File: src/rtl/an_ord_gen.sv
// an_ord_gen: 1000BASE-X auto-negotiation ordered-set generator.
// Sends /C1/,/C2/ config ordered sets for NUM_CFG words, then /I2/, with idle /I2/ otherwise.
// Optional feature macro: AN_ORD_BREAK_LINK_EN prepends 8 ordered sets carrying config 0x0000.
module an_ord_gen #(
    parameter int unsigned NUM_CFG = 2,
    parameter int unsigned CNT_W   = 8,
    parameter int unsigned IDX_W   = 1
) (
    input  logic                   clock,
    input  logic                   reset,
    input  logic                   start,
    input  logic                   abort,
    input  logic [NUM_CFG*16-1:0]  cfg_words,
    input  logic [CNT_W-1:0]       an_count,
    output logic [7:0]             tx_data,
    output logic                   tx_is_k,
    output logic                   busy,
    output logic                   done,
    output logic [IDX_W-1:0]       word_idx
);

    localparam int unsigned CFG_W = NUM_CFG * 16;

    localparam logic [1:0] ST_IDLE = 2'd0;
    localparam logic [1:0] ST_CFG  = 2'd1;
    localparam logic [1:0] ST_END  = 2'd2;

    localparam logic [7:0] K28_5 = 8'hBC;
    localparam logic [7:0] D21_5 = 8'hB5;
    localparam logic [7:0] D2_2  = 8'h42;
    localparam logic [7:0] D16_2 = 8'h50;

    localparam logic [IDX_W-1:0] LAST_IDX = IDX_W'(NUM_CFG - 1);

    // Current-cycle sequencing state (matches what the outputs show this cycle)
    logic [1:0]       state, state_nxt;
    logic [1:0]       phase, phase_nxt;
    logic             pending, pending_nxt;
    logic             os_c2, os_c2_nxt;
    logic [IDX_W-1:0] widx, widx_nxt;
    logic [CNT_W-1:0] rep_left, rep_left_nxt;
    logic [CFG_W-1:0] snap_cfg, snap_cfg_nxt;
    logic [CNT_W-1:0] snap_cnt, snap_cnt_nxt;
    logic             accept;
`ifdef AN_ORD_BREAK_LINK_EN
    logic             brk, brk_nxt;
    logic [2:0]       brk_left, brk_left_nxt;
`endif

    // Next values of the registered outputs
    logic [7:0]       tx_data_nxt;
    logic             tx_is_k_nxt;
    logic             busy_nxt;
    logic             done_nxt;
    logic [IDX_W-1:0] word_idx_nxt;
    logic [15:0]      word_sel;

    // A repeat count of zero still sends one ordered set
    function automatic logic [CNT_W-1:0] eff_count(input logic [CNT_W-1:0] n);
        return (n == '0) ? CNT_W'(1) : n;
    endfunction

    // Next-state logic: start acceptance, ordered-set stepping, word advance, abort
    always_comb begin
        state_nxt    = state;
        phase_nxt    = phase;
        pending_nxt  = pending;
        os_c2_nxt    = os_c2;
        widx_nxt     = widx;
        rep_left_nxt = rep_left;
        snap_cfg_nxt = snap_cfg;
        snap_cnt_nxt = snap_cnt;
        accept       = 1'b0;
`ifdef AN_ORD_BREAK_LINK_EN
        brk_nxt      = brk;
        brk_left_nxt = brk_left;
`endif
        if (abort && busy) begin
            state_nxt   = ST_IDLE;
            phase_nxt   = 2'd0;
            pending_nxt = 1'b0;
            widx_nxt    = '0;
`ifdef AN_ORD_BREAK_LINK_EN
            brk_nxt     = 1'b0;
`endif
        end else begin
            case (state)
                ST_IDLE: begin
                    accept = start && !abort && !busy;
                    if (accept) begin
                        snap_cfg_nxt = cfg_words;
                        snap_cnt_nxt = an_count;
                    end
                    if (phase == 2'd0) begin
                        phase_nxt = 2'd1;
                        if (accept) begin
                            pending_nxt = 1'b1;
                        end
                    end else if (accept || pending) begin
                        state_nxt    = ST_CFG;
                        phase_nxt    = 2'd0;
                        pending_nxt  = 1'b0;
                        os_c2_nxt    = 1'b0;
                        widx_nxt     = '0;
                        rep_left_nxt = eff_count(snap_cnt_nxt);
`ifdef AN_ORD_BREAK_LINK_EN
                        brk_nxt      = 1'b1;
                        brk_left_nxt = 3'd7;
`endif
                    end else begin
                        phase_nxt = 2'd0;
                    end
                end
                ST_CFG: begin
                    phase_nxt = phase + 2'd1;
                    if (phase == 2'd3) begin
                        // /C1/-/C2/ alternation runs across prefix and word changes
                        os_c2_nxt = !os_c2;
`ifdef AN_ORD_BREAK_LINK_EN
                        if (brk) begin
                            if (brk_left == 3'd0) begin
                                brk_nxt = 1'b0;
                            end else begin
                                brk_left_nxt = brk_left - 3'd1;
                            end
                        end else
`endif
                        if (rep_left == CNT_W'(1)) begin
                            if (widx == LAST_IDX) begin
                                state_nxt = ST_END;
                                phase_nxt = 2'd0;
                                widx_nxt  = '0;
                            end else begin
                                widx_nxt     = widx + IDX_W'(1);
                                rep_left_nxt = eff_count(snap_cnt);
                            end
                        end else begin
                            rep_left_nxt = rep_left - CNT_W'(1);
                        end
                    end
                end
                ST_END: begin
                    if (phase == 2'd0) begin
                        phase_nxt = 2'd1;
                    end else begin
                        state_nxt = ST_IDLE;
                        phase_nxt = 2'd0;
                    end
                end
                default: begin
                    state_nxt   = ST_IDLE;
                    phase_nxt   = 2'd0;
                    pending_nxt = 1'b0;
                end
            endcase
        end
    end

    // Output decode from the next state so outputs can be registered
    always_comb begin
        word_sel = '0;
        for (int unsigned k = 0; k < NUM_CFG; k++) begin
            if (widx_nxt == IDX_W'(k)) begin
                word_sel = snap_cfg_nxt[k*16 +: 16];
            end
        end
`ifdef AN_ORD_BREAK_LINK_EN
        if (brk_nxt) begin
            word_sel = '0;
        end
`endif
        tx_data_nxt = K28_5;
        tx_is_k_nxt = 1'b1;
        if (state_nxt == ST_CFG) begin
            case (phase_nxt)
                2'd1: begin
                    tx_data_nxt = os_c2_nxt ? D2_2 : D21_5;
                    tx_is_k_nxt = 1'b0;
                end
                2'd2: begin
                    tx_data_nxt = word_sel[7:0];
                    tx_is_k_nxt = 1'b0;
                end
                2'd3: begin
                    tx_data_nxt = word_sel[15:8];
                    tx_is_k_nxt = 1'b0;
                end
                default: begin
                    tx_data_nxt = K28_5;
                    tx_is_k_nxt = 1'b1;
                end
            endcase
        end else if (phase_nxt[0]) begin
            tx_data_nxt = D16_2;
            tx_is_k_nxt = 1'b0;
        end
        busy_nxt     = pending_nxt || (state_nxt != ST_IDLE);
        done_nxt     = (state_nxt == ST_END) && (phase_nxt == 2'd1);
        word_idx_nxt = (state_nxt == ST_CFG) ? widx_nxt : '0;
    end

    // State and output registers with synchronous reset
    always_ff @(posedge clock) begin
        if (reset) begin
            state    <= ST_IDLE;
            phase    <= 2'd0;
            pending  <= 1'b0;
            os_c2    <= 1'b0;
            widx     <= '0;
            rep_left <= '0;
            snap_cfg <= '0;
            snap_cnt <= '0;
`ifdef AN_ORD_BREAK_LINK_EN
            brk      <= 1'b0;
            brk_left <= 3'd0;
`endif
            tx_data  <= K28_5;
            tx_is_k  <= 1'b1;
            busy     <= 1'b0;
            done     <= 1'b0;
            word_idx <= '0;
        end else begin
            state    <= state_nxt;
            phase    <= phase_nxt;
            pending  <= pending_nxt;
            os_c2    <= os_c2_nxt;
            widx     <= widx_nxt;
            rep_left <= rep_left_nxt;
            snap_cfg <= snap_cfg_nxt;
            snap_cnt <= snap_cnt_nxt;
`ifdef AN_ORD_BREAK_LINK_EN
            brk      <= brk_nxt;
            brk_left <= brk_left_nxt;
`endif
            tx_data  <= tx_data_nxt;
            tx_is_k  <= tx_is_k_nxt;
            busy     <= busy_nxt;
            done     <= done_nxt;
            word_idx <= word_idx_nxt;
        end
    end

endmodule
File: config.mk
export PLATFORM = asap7
export DESIGN_NAME = an_ord_gen
export DESIGN_NICKNAME = d
export VERILOG_FILES = /design/src/rtl/an_ord_gen.sv
export SDC_FILE = /design/constraint.sdc
export NUM_CORES = 1
export LEC_CHECK = 0
export BUFFER_PORTS_ARGS = -buffer_cell BUFx2_ASAP7_75t_R
export CAP_MARGIN = 5
export CORE_ASPECT_RATIO = 0.75
export CORE_MARGIN = 1.2
export CORE_UTILIZATION = 58
export CORNER = TC
export DETAILED_ROUTE_END_ITERATION = 16
export PLACE_DENSITY_LB_ADDON = 0.12
export REMOVE_ABC_BUFFERS = 1
export SLEW_MARGIN = 20
export SYNTH_ARGS = -nofsm -noshare
export SYNTH_HDL_FRONTEND = slang
export SYNTH_SLANG_ARGS = --single-unit
export TNS_END_PERCENT = 50
File: constraint.sdc
# times in ps, capacitances in fF
create_clock -name clock -period 420 [get_ports clock]
set_input_delay 105 -clock clock [delete_from_list [all_inputs] [get_ports clock]]
set_output_delay 105 -clock clock [all_outputs]
set_load 0.5 [all_outputs]
* Word level (Yosys, flattened, before mapping)
Index checks and enable logic that the tools add are counted.
** Operators by class
- Add/subtract/negate cells :: 3
- $mul :: 0
- Divide/modulo/power cells :: 0
- Order comparisons :: 0
- Eq/ne operators :: 13
- Shift-type cells :: 0
- Muxes and demuxes :: 53
- Bitwise operators :: 2
- Reduce and logical (&&, ||, !) cells :: 21
** Operators by type and width (number)
- $mux 8 :: 13
- $mux 32 :: 3
- $pmux 8 s3 :: 1
- $mux 2 :: 11
- $mux 1 :: 18
- $logic_not 8->1 :: 2
- $mux 16 :: 1
- $pmux 8 s2 :: 1
- $eq 2x2->1 const B :: 5
- $eq 8x1->1 const B :: 1
- $sub 8x1->8 const B :: 1
- $eq 2x1->1 const B :: 3
- $ne 2x2->1 const B :: 3
- $pmux 1 s2 :: 3
- $pmux 2 s3 :: 1
- $reduce_and 6->1 :: 1
- $reduce_or 2->1 :: 3
- $logic_and 1x1->1 :: 4
- $logic_not 2->1 :: 2
- $pmux 2 s2 :: 1
- $reduce_bool 2->1 :: 2
- $logic_not 1->1 :: 3
- $ne 3x3->1 const B :: 1
- $reduce_or 3->1 :: 1
- 5 further kinds :: 7
** Word-level totals
- Register bits :: 67
- Latch bits :: 0
- Memory bits (writable) :: 0
- ROM bits :: 0
- Input bits :: 44
- Output and inout bits :: 12
- Word-level logic and storage cells :: 105
- Memories :: 0

* Longest topological paths before layout
Gate-level depths: netlist of the first run.
- Word-level depth :: 11
- Mapped depth :: 10
- Gate-level depth less buffers :: 7

* Worst setup path after synthesis of the first run
OpenSTA, ideal clock, no wires.
- Kind :: input port to flip-flop
- Start :: input abort
- End :: register tx_data[2]
- Setup time :: 17.8 ps
- Arrival time :: 349.7 ps
- Required time :: 402.2 ps
- Path slack :: 52.5 ps
- Stages on the path :: 9
- Cells stage by stage :: BUFx2 > INVx1 > AO21x1 > AO21x1 > OR4x2 > BUFx2 > NAND2x1 > AO21x1 > OA21x2
** Between the ends
- Cells in the longest elaborated chain, start to end :: 11
** RTL lines
- start: declaration :: line 12 : input logic abort,
- $logic_not 1->1 :: line 89 : accept = start && !abort && !busy;
- $logic_and 1x1->1 (2 in series) :: line 89
- $logic_or 1x1->1 :: line 99 : end else if (accept || pending) begin
- $mux 1 :: line 99
- $mux 1 :: line 94 : if (phase == 2'd0) begin
- $pmux 1 s2 :: line 87 : case (state)
- $mux 1 :: line 78 : if (abort && busy) begin
- $mux 16 or $mux 8 (tied branches) :: line 163, 177
- $pmux 8 s3 :: line 175 : case (phase_nxt)
- $mux 8 * :: line 174 : if (state_nxt == ST_CFG) begin
- end signal: assignment :: line 235 : tx_data <= tx_data_nxt;
- end: declaration :: line 15 : output logic [7:0] tx_data,
Every way passes the cells marked *; elsewhere a longest branch is shown, timed or not.
A chain may end at the register's enable or synchronous reset.

* Worst setup path in the final report of the first run
- Start :: register rep_left[4]
- End :: register tx_data[4]
** Between the ends
- Cells in the longest elaborated chain, start to end :: 8
** RTL lines
- start: declaration :: line 41 : logic [CNT_W-1:0] rep_left, rep_left_nxt;
- start signal: assignment :: line 228 : rep_left <= rep_left_nxt;
- $eq 8x1->1 * :: line 128 : if (rep_left == CNT_W'(1)) begin
- $mux 2 or $mux 1 (tied branches) :: line 128
- $mux 2 or $mux 1 (tied branches) :: line 116 : if (phase == 2'd3) begin
- $pmux 2 s2 or $pmux 1 s2 (tied branches) :: line 87
- $mux 2 or $mux 1 (tied branches) :: line 78
- $eq 2x2->1, or another cell as far along :: line 175
- $pmux 8 s3 :: line 175
- $mux 8 * :: line 174
Marked as above.

==> load_flow_metrics.sql, run 1 <==
INSERT INTO impl_metrics (metric_group, metric, value, unit) VALUES
('clocking', 'tritoncts_clock_tree', 'done', ''),
('clocking', 'post-cts-setup-buffers', '0', ''),
('logic_synthesis', 'synth.yosys.seq_area_share', '37.37', '%'),
('placement', 'post-place-cells', '523', ''),
('critical_path', 'critPathCaptureType', 'flip-flop', ''),
('floorplan', 'floorplan.die_area', '141.9', 'µm²'),
('floorplan', 'top_level_ports', '56', ''),
('sta', 'slew_headroom', '71.29', '%'),
('sta', 'fmax', '2610', 'MHz'),
('clocking', 'post_cts_resized', '0', ''),
('logic_synthesis', 'dominantRegCellSynth', 'DFFHQNx1_ASAP7_75t_R', ''),
('floorplan', 'fp-row-count', '29', ''),
('sta', 'rsz0062_at_grt', 'false', ''),
('logic_synthesis', 'post-synth-top-area-cell', 'DFFHQNx1_ASAP7_75t_R', ''),
('routing', 'detail_route.drc_violations', '0', ''),
('routing', 'dr.pass1.iters', '5', ''),
('power_and_ir_drop', 'power-per-cell-area', '8467', 'nW/µm²'),
('final_layout', 'area_growth', '14.22', '%'),
('placement', 'place_congestion', '0.5677', ''),
('final_layout', 'final_layout_size_suffix_gt1_share', '38.88', '%'),
('sta', 'final-max-slew-violation-count', '0', ''),
('critical_path', 'setup.worst_path.class', 'flip-flop to flip-flop', ''),
('routing', 'vias', '3844', ''),
('global_route', 'grt_max_degree', '41', ''),
('critical_path', 'worstPathRequired', '479', 'ps'),
('floorplan', 'floorplan.initialDensity', '61.22', '%'),
('clocking', 'cts-root-buf', 'BUFx4_ASAP7_75t_R', ''),
('critical_path', 'r2r_setup_slack', '37', 'ps'),
('sta', 'timing.final.crit_share', '91.23', '%'),
('clocking', 'cts_buffer_depth', '2', ''),
('power_and_ir_drop', 'leakage', '55.52', 'nW'),
('logic_synthesis', 'number_of_distinct_library_cell_variants_in_the_gate_level_netlist_after_synthesis', '33', ''),
('logic_synthesis', 'netlist_top_cells_count', '67 x DFFHQNx1_ASAP7_75t_R, 55 x NAND2x1_ASAP7_75t_R, 55 x NOR2x1_ASAP7_75t_R, 38 x AO21x1_ASAP7_75t_R, 36 x INVx1_ASAP7_75t_R', ''),
('final_layout', 'finalNonFillerCells', '539', ''),
('logic_synthesis', 'synth_top_cells_by_area', 'DFFHQNx1_ASAP7_75t_R 37%, NAND2x1_ASAP7_75t_R 9.2%, NOR2x1_ASAP7_75t_R 9.2%', ''),
('power_and_ir_drop', 'vdd.ir_drop.worst', '4.422', 'mV'),
('final_layout', 'final_nets', '520', ''),
('critical_path', 'worstPathMaxFanout', '13', ''),
('sta', 'finalClockSkew', '3.469', 'ps'),
('routing', 'finalWirelength', '1013', 'µm'),
('clocking', 'worst_skew_pair.late_latency', '62', 'ps'),
('logic_synthesis', 'async_reset_ff_share', '0', '%'),
('min_path', 'timing.hold.worst.class', 'flip-flop to flip-flop', ''),
('global_route', 'global_route.usage.total', '8.980', '%'),
('sta', 'finalCriticalPeriod', '383.2', 'ps'),
('logic_synthesis', 'syn-cell-area', '52.28', 'µm²'),
('logic_synthesis', 'synthesis.yosys.warnings', '1', ''),
('final_layout', 'final_core_utilization', '69.92', '%'),
('clocking', 'number_of_sinks_driven_by_the_clock_tree', '67', ''),
('logic_synthesis', 'syn_inst', '422', ''),
('sta', 'total_setup_violations_reported_at_the_end_of_the_flow', '0', ''),
('logic_synthesis', 'synth_top_area_share', '37.37', '%'),
('final_layout', 'num_antenna_cells', '0', ''),
('critical_path', 'setup.worst_path.start_class', 'flip-flop', ''),
('clocking', 'clock_input_transition_at_the_sequential_cells_of_the_worst_setup_and_hold_paths', '23', 'ps'),
('floorplan', 'die_height', '10.62', 'µm'),
('sta', 'worst_pin_slew', '91.88', 'ps'),
('global_route', 'grt_first_pass_wirelength', '1635', 'µm'),
('logic_synthesis', 'syn_avg_cell_area', '0.1239', 'µm²'),
('global_route', 'grt_pass1_vias', '3502', ''),
('routing', 'routed_wire_length_per_instance', '1.879', 'µm'),
('outcome', 'run_status', 'finished clean', ''),
('routing', 'final_antenna_net_count', '0', ''),
('clocking', 'ctsHoldBuffers', '0', ''),
('sta', 'report.final.hold_viol_count', '0', ''),
('placement', 'post-dp-hpwl', '758.9', 'µm'),
('routing', 'number_of_violations_reported_at_the_end_of_detailed_routing_iteration_0', '130', ''),
('placement', 'io_buffers', '55', ''),
('logic_synthesis', 'top_count_cell_post_synth', 'DFFHQNx1_ASAP7_75t_R', ''),
('placement', 'dpl-instance-area', '57.31', 'µm²'),
('final_layout', 'final_design_area_no_fill', '59.72', 'µm²');
[sequential cells by signal (all words and copies together), names as in the netlist]
register,count
phase,2
rep_left,8
done,1
tx_data,8
snap_cfg,32
busy,1
word_idx,1
widx,1
snap_cnt,8
os_c2,1
state,2
tx_is_k,1
pending,1
[layout make-up]
type | instances | area [µm²]
fillers | 465 | 25.69
clock buffers | 14 | 2.187
clock inverters | 2 | 0.2187
flip-flops and latches | 67 | 19.54
inverters | 36 | 1.575
multi-input cells | 295 | 29.22
well taps | 58 | 1.691
repair buffers | 67 | 5.293
[cell families (layout without fill, tap and decap cells)]
kind of cell | Yosys count | count (layout) | share of synthesized area (%)
DFF | 67 | 67 | 37.37
xor gates and xnor gates | 3 | 3 | 0.9202
buffers and inverters | 60 | 119 | 6.748
and+or+nand+nor | 169 | 169 | 28.89
AOI/OAI and AO/OA | 123 | 123 | 26.07
[power breakdown]
part | switching, W | internal (W) | leakage (nW)
Clock | 0.0000727 | 0.000105 | 3.30
Combinational | 0.0000565 | 0.0000536 | 37.3
Sequential | 0.00000862 | 0.000209 | 14.9
Total | 0.000138 | 0.000368 | 55.5
[path summary, 6_finish.rpt]
kind / start / to / depth (start not counted)
worst max register to register: rep_left[4] / tx_data[4] / 7
worst min-delay path: snap_cfg[24] / snap_cfg[24] / 2
worst min register to register: snap_cfg[24] / snap_cfg[24] / 2
worst max-delay path: rep_left[4] / tx_data[4] / 7
[worst max-delay path: stages (launching register included)]
cell and delay, ps:
DFFHQNx1_ASAP7_75t_R 70, NAND2x1_ASAP7_75t_R 19, OR5x1_ASAP7_75t_R 76, AND2x4_ASAP7_75t_R 33
OR4x2_ASAP7_75t_R 69, BUFx6f_ASAP7_75t_R 37, OA211x2_ASAP7_75t_R 33, OR4x1_ASAP7_75t_R 38
[per-stage QoR]
stage | total power, W | setup TNS [ps] | setup slack [ps]
after detailed placement | 0.0003347 | 0 | 27.35
after floorplan | 0.0003085 | -114.7 | -33.27
after global routing | 0.0005192 | 0 | 29.58
after CTS | 0.0005065 | 0 | 40.64
final | 0.0005056 | 0 | 36.83
after global placement | 0.0003338 | 0 | 32.03
[routing by layer]
metal	GRT usage, %	up-vias	share of wire (%)	routed length [µm]
M2	23.18	1983	42	426
M5	2.952	2	3.8	39
M3	14.31	273	40	403
M6	0	0	0	0
M4	3.782	42	14	144
M1	-	1544	-	-
M7	0	-	0	0
[cells in the final DEF, fill, tap and decap left out, drive strengths merged]
cell	Yosys	final
OAI22	2	2
AO32	4	4
NAND2	55	55
OA22	1	1
NOR2	55	55
AO221	1	1
XOR2	1	1
AO211	1	1
AO31	1	1
OR2	5	5
OA21	35	35
OR5	1	1
OR4	9	9
AND3	9	9
BUF	24	81
OA31	2	2
INV	36	38
DFFHQN	67	67
OR3	4	4
OA222	5	5
XNOR2	2	2
AND4	6	6
AO21	38	38
AOI211	1	1
OA211	25	25
AND2	25	25
OAI21	3	3
AOI21	4	4
Power figures use the tool's default switching activity.
==> run 2: changes to the inputs <==
--- a/config.mk
+++ b/config.mk
@@ -9,7 +9,7 @@
 export CAP_MARGIN = 5
 export CORE_ASPECT_RATIO = 0.75
 export CORE_MARGIN = 1.2
-export CORE_UTILIZATION = 58
+export CORE_UTILIZATION = 52
 export CORNER = TC
 export DETAILED_ROUTE_END_ITERATION = 16
 export PLACE_DENSITY_LB_ADDON = 0.12
==> constraint.sdc (replaced) <==
# times in ps, capacitances in fF
create_clock -name clock -period 330 [get_ports clock]
set_input_delay 82.5 -clock clock [delete_from_list [all_inputs] [get_ports clock]]
set_output_delay 82.5 -clock clock [all_outputs]
set_load 0.5 [all_outputs]
==> run 2 against run 1 <==
Clock skew is 0.12 ps higher. Global-route usage decreased by 0.21 points. Via count grew 2.9%. Sequential cell count stayed put. Clock power is 11% higher. Setup slack worse by 35 ps. Final cell count up 5.6%. Critical endpoint is now tx_data[0]. Largest cell class unchanged.
==> load_flow_metrics.sql, run 2 (same netlist as run 1, synthesis figures left out) <==
INSERT INTO impl_metrics (metric_group, metric, value, unit) VALUES
('outcome', 'run_status', 'finished clean', ''),
('final_layout', 'register_area', '19.55', 'µm²'),
('clocking', 'tritoncts_clock_tree', 'done', ''),
('routing', 'detail_route.drc_violations', '0', ''),
('power_and_ir_drop', 'power-per-cell-area', '10080', 'nW/µm²'),
('final_layout', 'final_layout_size_suffix_gt1_share', '42.21', '%'),
('routing', 'viasPerCell', '6.951', ''),
('critical_path', 'worstPathRequired', '390', 'ps'),
('floorplan', 'dieWidth', '13.98', 'µm'),
('final_layout', 'final_core_utilization', '64.33', '%'),
('sta', 'worst_pin_slew', '76.61', 'ps'),
('critical_path', 'slowest_stage', 'DFFHQNx1_ASAP7_75t_R', ''),
('power_and_ir_drop', 'report.power.total', '0.0006246', 'W'),
('final_layout', 'layout.cells.most_common', 'DFFHQNx1_ASAP7_75t_R', ''),
('final_layout', 'final_design_area_no_fill', '61.94', 'µm²'),
('clocking', 'number_of_sinks_driven_by_the_clock_tree', '67', ''),
('sta', 'rsz0062_at_grt', 'true', ''),
('routing', 'dr.pass1.iters', '4', ''),
('global_route', 'grt_pass1_vias', '3688', ''),
('floorplan', 'floorplan.die_area', '154.9', 'µm²'),
('final_layout', 'area_growth', '18.46', '%'),
('critical_path', 'reg2reg_depth', '8', ''),
('floorplan', 'floorplan.initialDensity', '54.31', '%'),
('sta', 'report.final.hold_viol_count', '0', ''),
('sta', 'final-max-slew-violation-count', '0', ''),
('clocking', 'cts_buffer_depth', '2', ''),
('sta', 'timing.final.crit_share', '99.43', '%'),
('final_layout', 'regMostFlops', 'snap_cfg', ''),
('sta', 'finalClockSkew', '3.593', 'ps'),
('sta', 'fmax', '3048', 'MHz'),
('clocking', 'cts-root-buf', 'BUFx4_ASAP7_75t_R', ''),
('routing', 'dr_wl_m4', '120', 'µm'),
('min_path', 'holdCritStartpoint', 'cfg_words[6]', ''),
('placement', 'post-dp-hpwl', '814.6', 'µm'),
('routing', 'top_signal_layer_used', 'M5', ''),
('global_route', 'grt_first_pass_wirelength', '1725', 'µm'),
('placement', 'dpl-instance-area', '59.79', 'µm²'),
('critical_path', 'critical_path.reg2reg.endpoint', 'tx_data[0]', ''),
('critical_path', 'path_cells', 'NAND2x1 > OR5x1 > AND2x4 > OR4x2 > BUFx4f > AO21x1 > AO32x1 > OA21x2', ''),
('final_layout', 'final_nets', '546', ''),
('critical_path', 'critPathCaptureType', 'flip-flop', ''),
('critical_path', 'worstPathMaxFanout', '6', ''),
('final_layout', 'footprint_of_the_multi_input_gates', '29.22', 'µm²'),
('routing', 'final_antenna_net_count', '0', ''),
('floorplan', 'fp-row-count', '31', ''),
('power_and_ir_drop', 'power_frac_clock', '31.5', '%'),
('min_path', 'whs_path_depth', '2', ''),
('power_and_ir_drop', 'vdd.ir_drop.worst', '3.675', 'mV'),
('floorplan', 'core_region_area', '96.27', 'µm²'),
('critical_path', 'setup.worst_path.class', 'flip-flop to flip-flop', ''),
('power_and_ir_drop', 'p_seq_share', '44.1', '%'),
('power_and_ir_drop', 'internal_power', '0.0004505', 'W'),
('sta', 'final_critical_path_setup_slack', '1.892', 'ps'),
('power_and_ir_drop', 'p_comb_share', '24.4', '%'),
('flow_run', 'drv.max_cap_violation_count', '0', ''),
('power_and_ir_drop', 'swShare', '27.86', '%'),
('global_route', 'grt_overflow_total', '0', ''),
('routing', 'vias', '3955', ''),
('clocking', 'worst_skew_pair.late_latency', '63', 'ps'),
('placement', 'place_ws', '-15.84', 'ps'),
('placement', 'io_buffers', '55', ''),
('clocking', 'h-tree-depth', '3', ''),
('sta', 'total_setup_violations_reported_at_the_end_of_the_flow', '0', ''),
('critical_path', 'cp_top_family', 'simple AND/OR/NAND/NOR gates', ''),
('critical_path', 'cp_slowest_stage_delay', '60', 'ps'),
('floorplan', 'die_height', '11.08', 'µm'),
('global_route', 'grt_max_degree', '32', ''),
('final_layout', 'mostFrequentLayoutCells', '66 x DFFHQNx1_ASAP7_75t_R, 56 x BUFx2_ASAP7_75t_R, 55 x NOR2x1_ASAP7_75t_R, 55 x NAND2x1_ASAP7_75t_R, 38 x AO21x1_ASAP7_75t_R', ''),
('critical_path', 'timing.critical_path.arrival', '388', 'ps'),
('global_route', 'global_route.usage.total', '8.766', '%'),
('sta', 'slew_headroom', '76.06', '%'),
('critical_path', 'r2r_setup_slack', '2', 'ps'),
('sta', 'finalCriticalPeriod', '328.1', 'ps'),
('critical_path', 'critical_path_buf_inv_count', '1', ''),
('routing', 'wl_m3', '435', 'µm'),
('routing', 'routed_wire_length_per_instance', '1.882', 'µm'),
('power_and_ir_drop', 'leakage', '59.85', 'nW'),
('critical_path', 'r2r_start', 'rep_left[3]', ''),
('sta', 'worst_hold_slack', '50.27', 'ps'),
('final_layout', 'num_antenna_cells', '0', ''),
('routing', 'wirelength_m2', '478', 'µm'),
('critical_path', 'setup.worst_path.start_class', 'flip-flop', ''),
('min_path', 'timing.hold.worst.class', 'input pin to flip-flop', ''),
('clocking', 'clock_input_transition_at_the_sequential_cells_of_the_worst_setup_and_hold_paths', '23', 'ps'),
('min_path', 'hold-path-endpoint', 'snap_cfg[6]', ''),
('placement', 'place_congestion', '0.5734', ''),
('floorplan', 'top_level_ports', '56', ''),
('routing', 'finalWirelength', '1071', 'µm'),
('routing', 'number_of_violations_reported_at_the_end_of_detailed_routing_iteration_0', '77', ''),
('final_layout', 'final.fill_count', '533', ''),
('final_layout', 'largest_register_ff_count', '32', ''),
('power_and_ir_drop', 'power_switching', '0.0001740', 'W'),
('clocking', 'inserted_clock_buffers', '9', '');
==> run 2: worst max path at each step <==
stage	endpoint	cells after the start	start
2_1_floorplan	tx_data[4]	5	state[0]
3_3_place_gp	tx_data[0]	9	start
3_5_place_dp	tx_data[0]	9	start
4_1_cts	tx_data[0]	9	rep_left[5]
5_1_grt	tx_data[0]	8	rep_left[3]
6_report	tx_data[0]	8	rep_left[3]
==> run 2: area by class of cell <==
type | count | share of cell area, %
well taps | 62 | 2.919
clock inverters | 2 | 0.2354
flip-flops and latches | 67 | 31.57
inverters | 36 | 2.542
repair buffers | 93 | 12.55
multi-input cells | 295 | 47.18
clock buffers | 14 | 3.013
==> run 2: per-layer routing <==
metal  up-vias  global-route usage, %
M7           -                      0
M6           0                      0
M5           0                  2.469
M4          35                  4.229
M3         232                  14.40
M2        2092                  22.09
M1        1596                      -
==> run 2: power groups by stage <==
stage	logic (W)	clock network, W	registers (W)
2_1_floorplan	0.000107	0	0.000285
3_3_place_gp	0.000150	0	0.000285
3_5_place_dp	0.000151	0	0.000285
4_1_cts	0.000152	0.000198	0.000275
5_1_grt	0.000160	0.000206	0.000276
6_report	0.000152	0.000197	0.000275
==> run 2: timing repair <==
action | 4_1_cts | 5_1_grt
hold buffers | 0 | 0
gates resized for setup | 0 | 2
setup buffers | 0 | 1
setup endpoints to repair | 0 | 7
==> run 2: metrics by stage <==
step	TNS (ps)	instances
after floorplan	-1694	398
after global placement	-50.68	552
after detailed placement	-84.30	552
after CTS	0	568
after global routing	-5.633	569
final	0	569
==> run 3: changes to the inputs <==
--- a/config.mk
+++ b/config.mk
@@ -11,6 +11,7 @@
 export CORE_MARGIN = 1.2
 export CORE_UTILIZATION = 52
 export CORNER = TC
+export CTS_BUF_LIST = BUFx8_ASAP7_75t_R BUFx16f_ASAP7_75t_R
 export DETAILED_ROUTE_END_ITERATION = 16
 export PLACE_DENSITY_LB_ADDON = 0.12
 export REMOVE_ABC_BUFFERS = 1
==> run 3 against run 2 <==
Largest cell class unchanged. Combinational power about the same. Clock power up 16%. Total power rose by 5.5%. Register-to-register slack better by 3 ps. Sequential power about the same. Non-clock buffer count stayed put. Core utilization up 0.58 points. Global-route usage barely moved. Final cell count is the same.
==> load_flow_metrics.sql, run 3 (same netlist as run 1, synthesis figures left out) <==
INSERT INTO impl_metrics (metric_group, metric, value, unit) VALUES
('outcome', 'run_status', 'finished clean', ''),
('global_route', 'global_route.usage.total', '8.802', '%'),
('clocking', 'cts-root-buf', 'BUFx8_ASAP7_75t_R', ''),
('min_path', 'timing.hold.worst.class', 'input pin to flip-flop', ''),
('critical_path', 'reg2reg_depth', '8', ''),
('placement', 'dpl-instance-area', '59.79', 'µm²'),
('final_layout', 'final.fill_count', '527', ''),
('sta', 'final-max-slew-violation-count', '0', ''),
('global_route', 'grt_pass1_vias', '3703', ''),
('floorplan', 'floorplan.initialDensity', '54.31', '%'),
('clocking', 'worst_skew_pair.late_latency', '53', 'ps'),
('placement', 'io_buffers', '55', ''),
('sta', 'worst_pin_slew', '75.95', 'ps'),
('routing', 'dr.pass1.iters', '3', ''),
('critical_path', 'cp_slowest_stage_delay', '58', 'ps'),
('min_path', 'holdCritStartpoint', 'cfg_words[9]', ''),
('floorplan', 'top_level_ports', '56', ''),
('routing', 'routed_wire_length_per_instance', '1.891', 'µm'),
('final_layout', 'final_design_area_no_fill', '62.49', 'µm²'),
('critical_path', 'r2r_start', 'rep_left[7]', ''),
('final_layout', 'regMostFlops', 'snap_cfg', ''),
('floorplan', 'core_region_area', '96.27', 'µm²'),
('clocking', 'inserted_clock_buffers', '9', ''),
('sta', 'timing.final.crit_share', '98.42', '%'),
('final_layout', 'mostFrequentLayoutCells', '67 x DFFHQNx1_ASAP7_75t_R, 55 x NAND2x1_ASAP7_75t_R, 55 x BUFx2_ASAP7_75t_R, 54 x NOR2x1_ASAP7_75t_R, 38 x AO21x1_ASAP7_75t_R', ''),
('routing', 'detail_route.drc_violations', '0', ''),
('routing', 'number_of_violations_reported_at_the_end_of_detailed_routing_iteration_0', '109', ''),
('clocking', 'clock_input_transition_at_the_sequential_cells_of_the_worst_setup_and_hold_paths', '15', 'ps'),
('final_layout', 'num_antenna_cells', '0', ''),
('global_route', 'grt_overflow_total', '0', ''),
('clocking', 'tritoncts_clock_tree', 'done', ''),
('final_layout', 'register_area', '19.54', 'µm²'),
('placement', 'post-place-cells', '552', ''),
('routing', 'finalWirelength', '1076', 'µm'),
('sta', 'finalClockSkew', '2.835', 'ps'),
('power_and_ir_drop', 'leakage', '60.75', 'nW'),
('flow_run', 'drv.max_cap_violation_count', '0', ''),
('critical_path', 'worstPathMaxFanout', '7', ''),
('power_and_ir_drop', 'power-per-cell-area', '10540', 'nW/µm²'),
('floorplan', 'fp-row-count', '31', ''),
('floorplan', 'dieWidth', '13.98', 'µm'),
('final_layout', 'finalNonFillerCells', '569', ''),
('final_layout', 'largest_register_ff_count', '32', ''),
('sta', 'finalCriticalPeriod', '324.8', 'ps'),
('critical_path', 'worst_setup_path_startpoint', 'rep_left[7]', ''),
('power_and_ir_drop', 'vdd.ir_drop.worst', '2.885', 'mV'),
('final_layout', 'final_nets', '546', ''),
('critical_path', 'top_cell_by_count_worst_path', 'OA21x2_ASAP7_75t_R', ''),
('critical_path', 'timing.critical_path.arrival', '373', 'ps'),
('critical_path', 'path_cells', 'NAND2x1 > OR5x1 > AND2x4 > OR4x2 > BUFx3 > OA21x2 > AO21x1 > OA21x2', ''),
('global_route', 'grt_first_pass_wirelength', '1731', 'µm'),
('min_path', 'whs_path_depth', '2', ''),
('final_layout', 'footprint_of_the_multi_input_gates', '29.28', 'µm²'),
('placement', 'place_congestion', '0.5734', ''),
('sta', 'rsz0062_at_grt', 'false', ''),
('floorplan', 'floorplan.die_area', '154.9', 'µm²'),
('clocking', 'number_of_sinks_driven_by_the_clock_tree', '67', ''),
('routing', 'vias', '3955', ''),
('final_layout', 'final_layout_size_suffix_gt1_share', '42.01', '%'),
('min_path', 'hold-path-endpoint', 'snap_cfg[9]', ''),
('critical_path', 'setup.worst_path.start_class', 'flip-flop', ''),
('routing', 'viasPerCell', '6.951', ''),
('final_layout', 'layout.cells.most_common', 'DFFHQNx1_ASAP7_75t_R', ''),
('floorplan', 'die_height', '11.08', 'µm'),
('sta', 'report.final.hold_viol_count', '0', ''),
('critical_path', 'setup.worst_path.class', 'flip-flop to flip-flop', ''),
('sta', 'fmax', '3079', 'MHz'),
('critical_path', 'r2r_setup_slack', '5', 'ps'),
('clocking', 'cts_buffer_depth', '2', ''),
('routing', 'final_antenna_net_count', '0', ''),
('critical_path', 'worstPathRequired', '378', 'ps'),
('sta', 'total_setup_violations_reported_at_the_end_of_the_flow', '0', ''),
('clocking', 'ctsHoldBuffers', '0', ''),
('sta', 'slew_headroom', '76.27', '%'),
('final_layout', 'area_growth', '19.52', '%'),
('placement', 'place_ws', '-15.84', 'ps'),
('clocking', 'h-tree-depth', '3', ''),
('sta', 'totalNegativeSetupSlack', '0', 'ps'),
('critical_path', 'slowest_stage', 'DFFHQNx1_ASAP7_75t_R', ''),
('sta', 'worst_hold_slack', '62.39', 'ps'),
('critical_path', 'critical_path.reg2reg.endpoint', 'tx_data[7]', ''),
('sta', 'final_critical_path_setup_slack', '5.229', 'ps'),
('global_route', 'grt_max_degree', '32', ''),
('placement', 'post-dp-hpwl', '814.6', 'µm'),
('critical_path', 'critPathCaptureType', 'flip-flop', '');
## run 3: metrics by stage
stage	utilization, %	total power, W
2_1_floorplan	-	0.0003926
3_3_place_gp	62.11	0.0004355
3_5_place_dp	62.11	0.0004364
4_1_cts	64.70	0.0006601
5_1_grt	64.91	0.0006774
6_report	64.91	0.0006587
## run 3: layout make-up
| cell class | instances | area share [%] |
|---|---|---|
| clock inverter | 4 | 0.3966 |
| sequential | 67 | 31.26 |
| clock buffer | 12 | 3.593 |
| tap | 62 | 2.893 |
| inverter | 36 | 2.520 |
| timing repair buffer | 93 | 12.48 |
| multi-input combinational | 295 | 46.85 |
## run 3: metal layers
metal	up-vias	GRT usage, %	wire length (µm)
M2	2093	22.04	476
M6	0	0	0
M3	222	14.54	439
M1	1596	-	-
M5	0	2.957	40
M7	-	0	0
M4	44	3.844	119
## run 3: worst max-delay path: cells and delay by family (launching register included)
kind / cells / cell delay, ps
buffers and inverters: 1 / 35
flip-flops: 1 / 58
AND/OR/NAND/NOR: 4 / 156
AO/OA/AOI/OAI: 3 / 70
## run 3: worst max-delay path by stage
stage                     slack (ps)          end  cells past startpoint
after floorplan                 -102   tx_data[4]                      5
after global placement           -12   tx_data[0]                      9
after detailed placement         -16   tx_data[0]                      9
after CTS                          2   tx_data[0]                      9
after global routing             0.3  rep_left[3]                      8
final                              5   tx_data[7]                      8
## run 3: what timing repair did
item	in CTS	in global routing
hold endpoints to repair	0	0
setup buffers	0	1
resized for setup	0	3
setup endpoints to repair	0	3
## run 3: where the power goes
part / total [W] / internal, W / switching [W]
clock: 0.000228 / 0.000137 / 0.0000918
sequential: 0.000278 / 0.000268 / 0.00000951
combinational: 0.000152 / 0.0000768 / 0.0000757
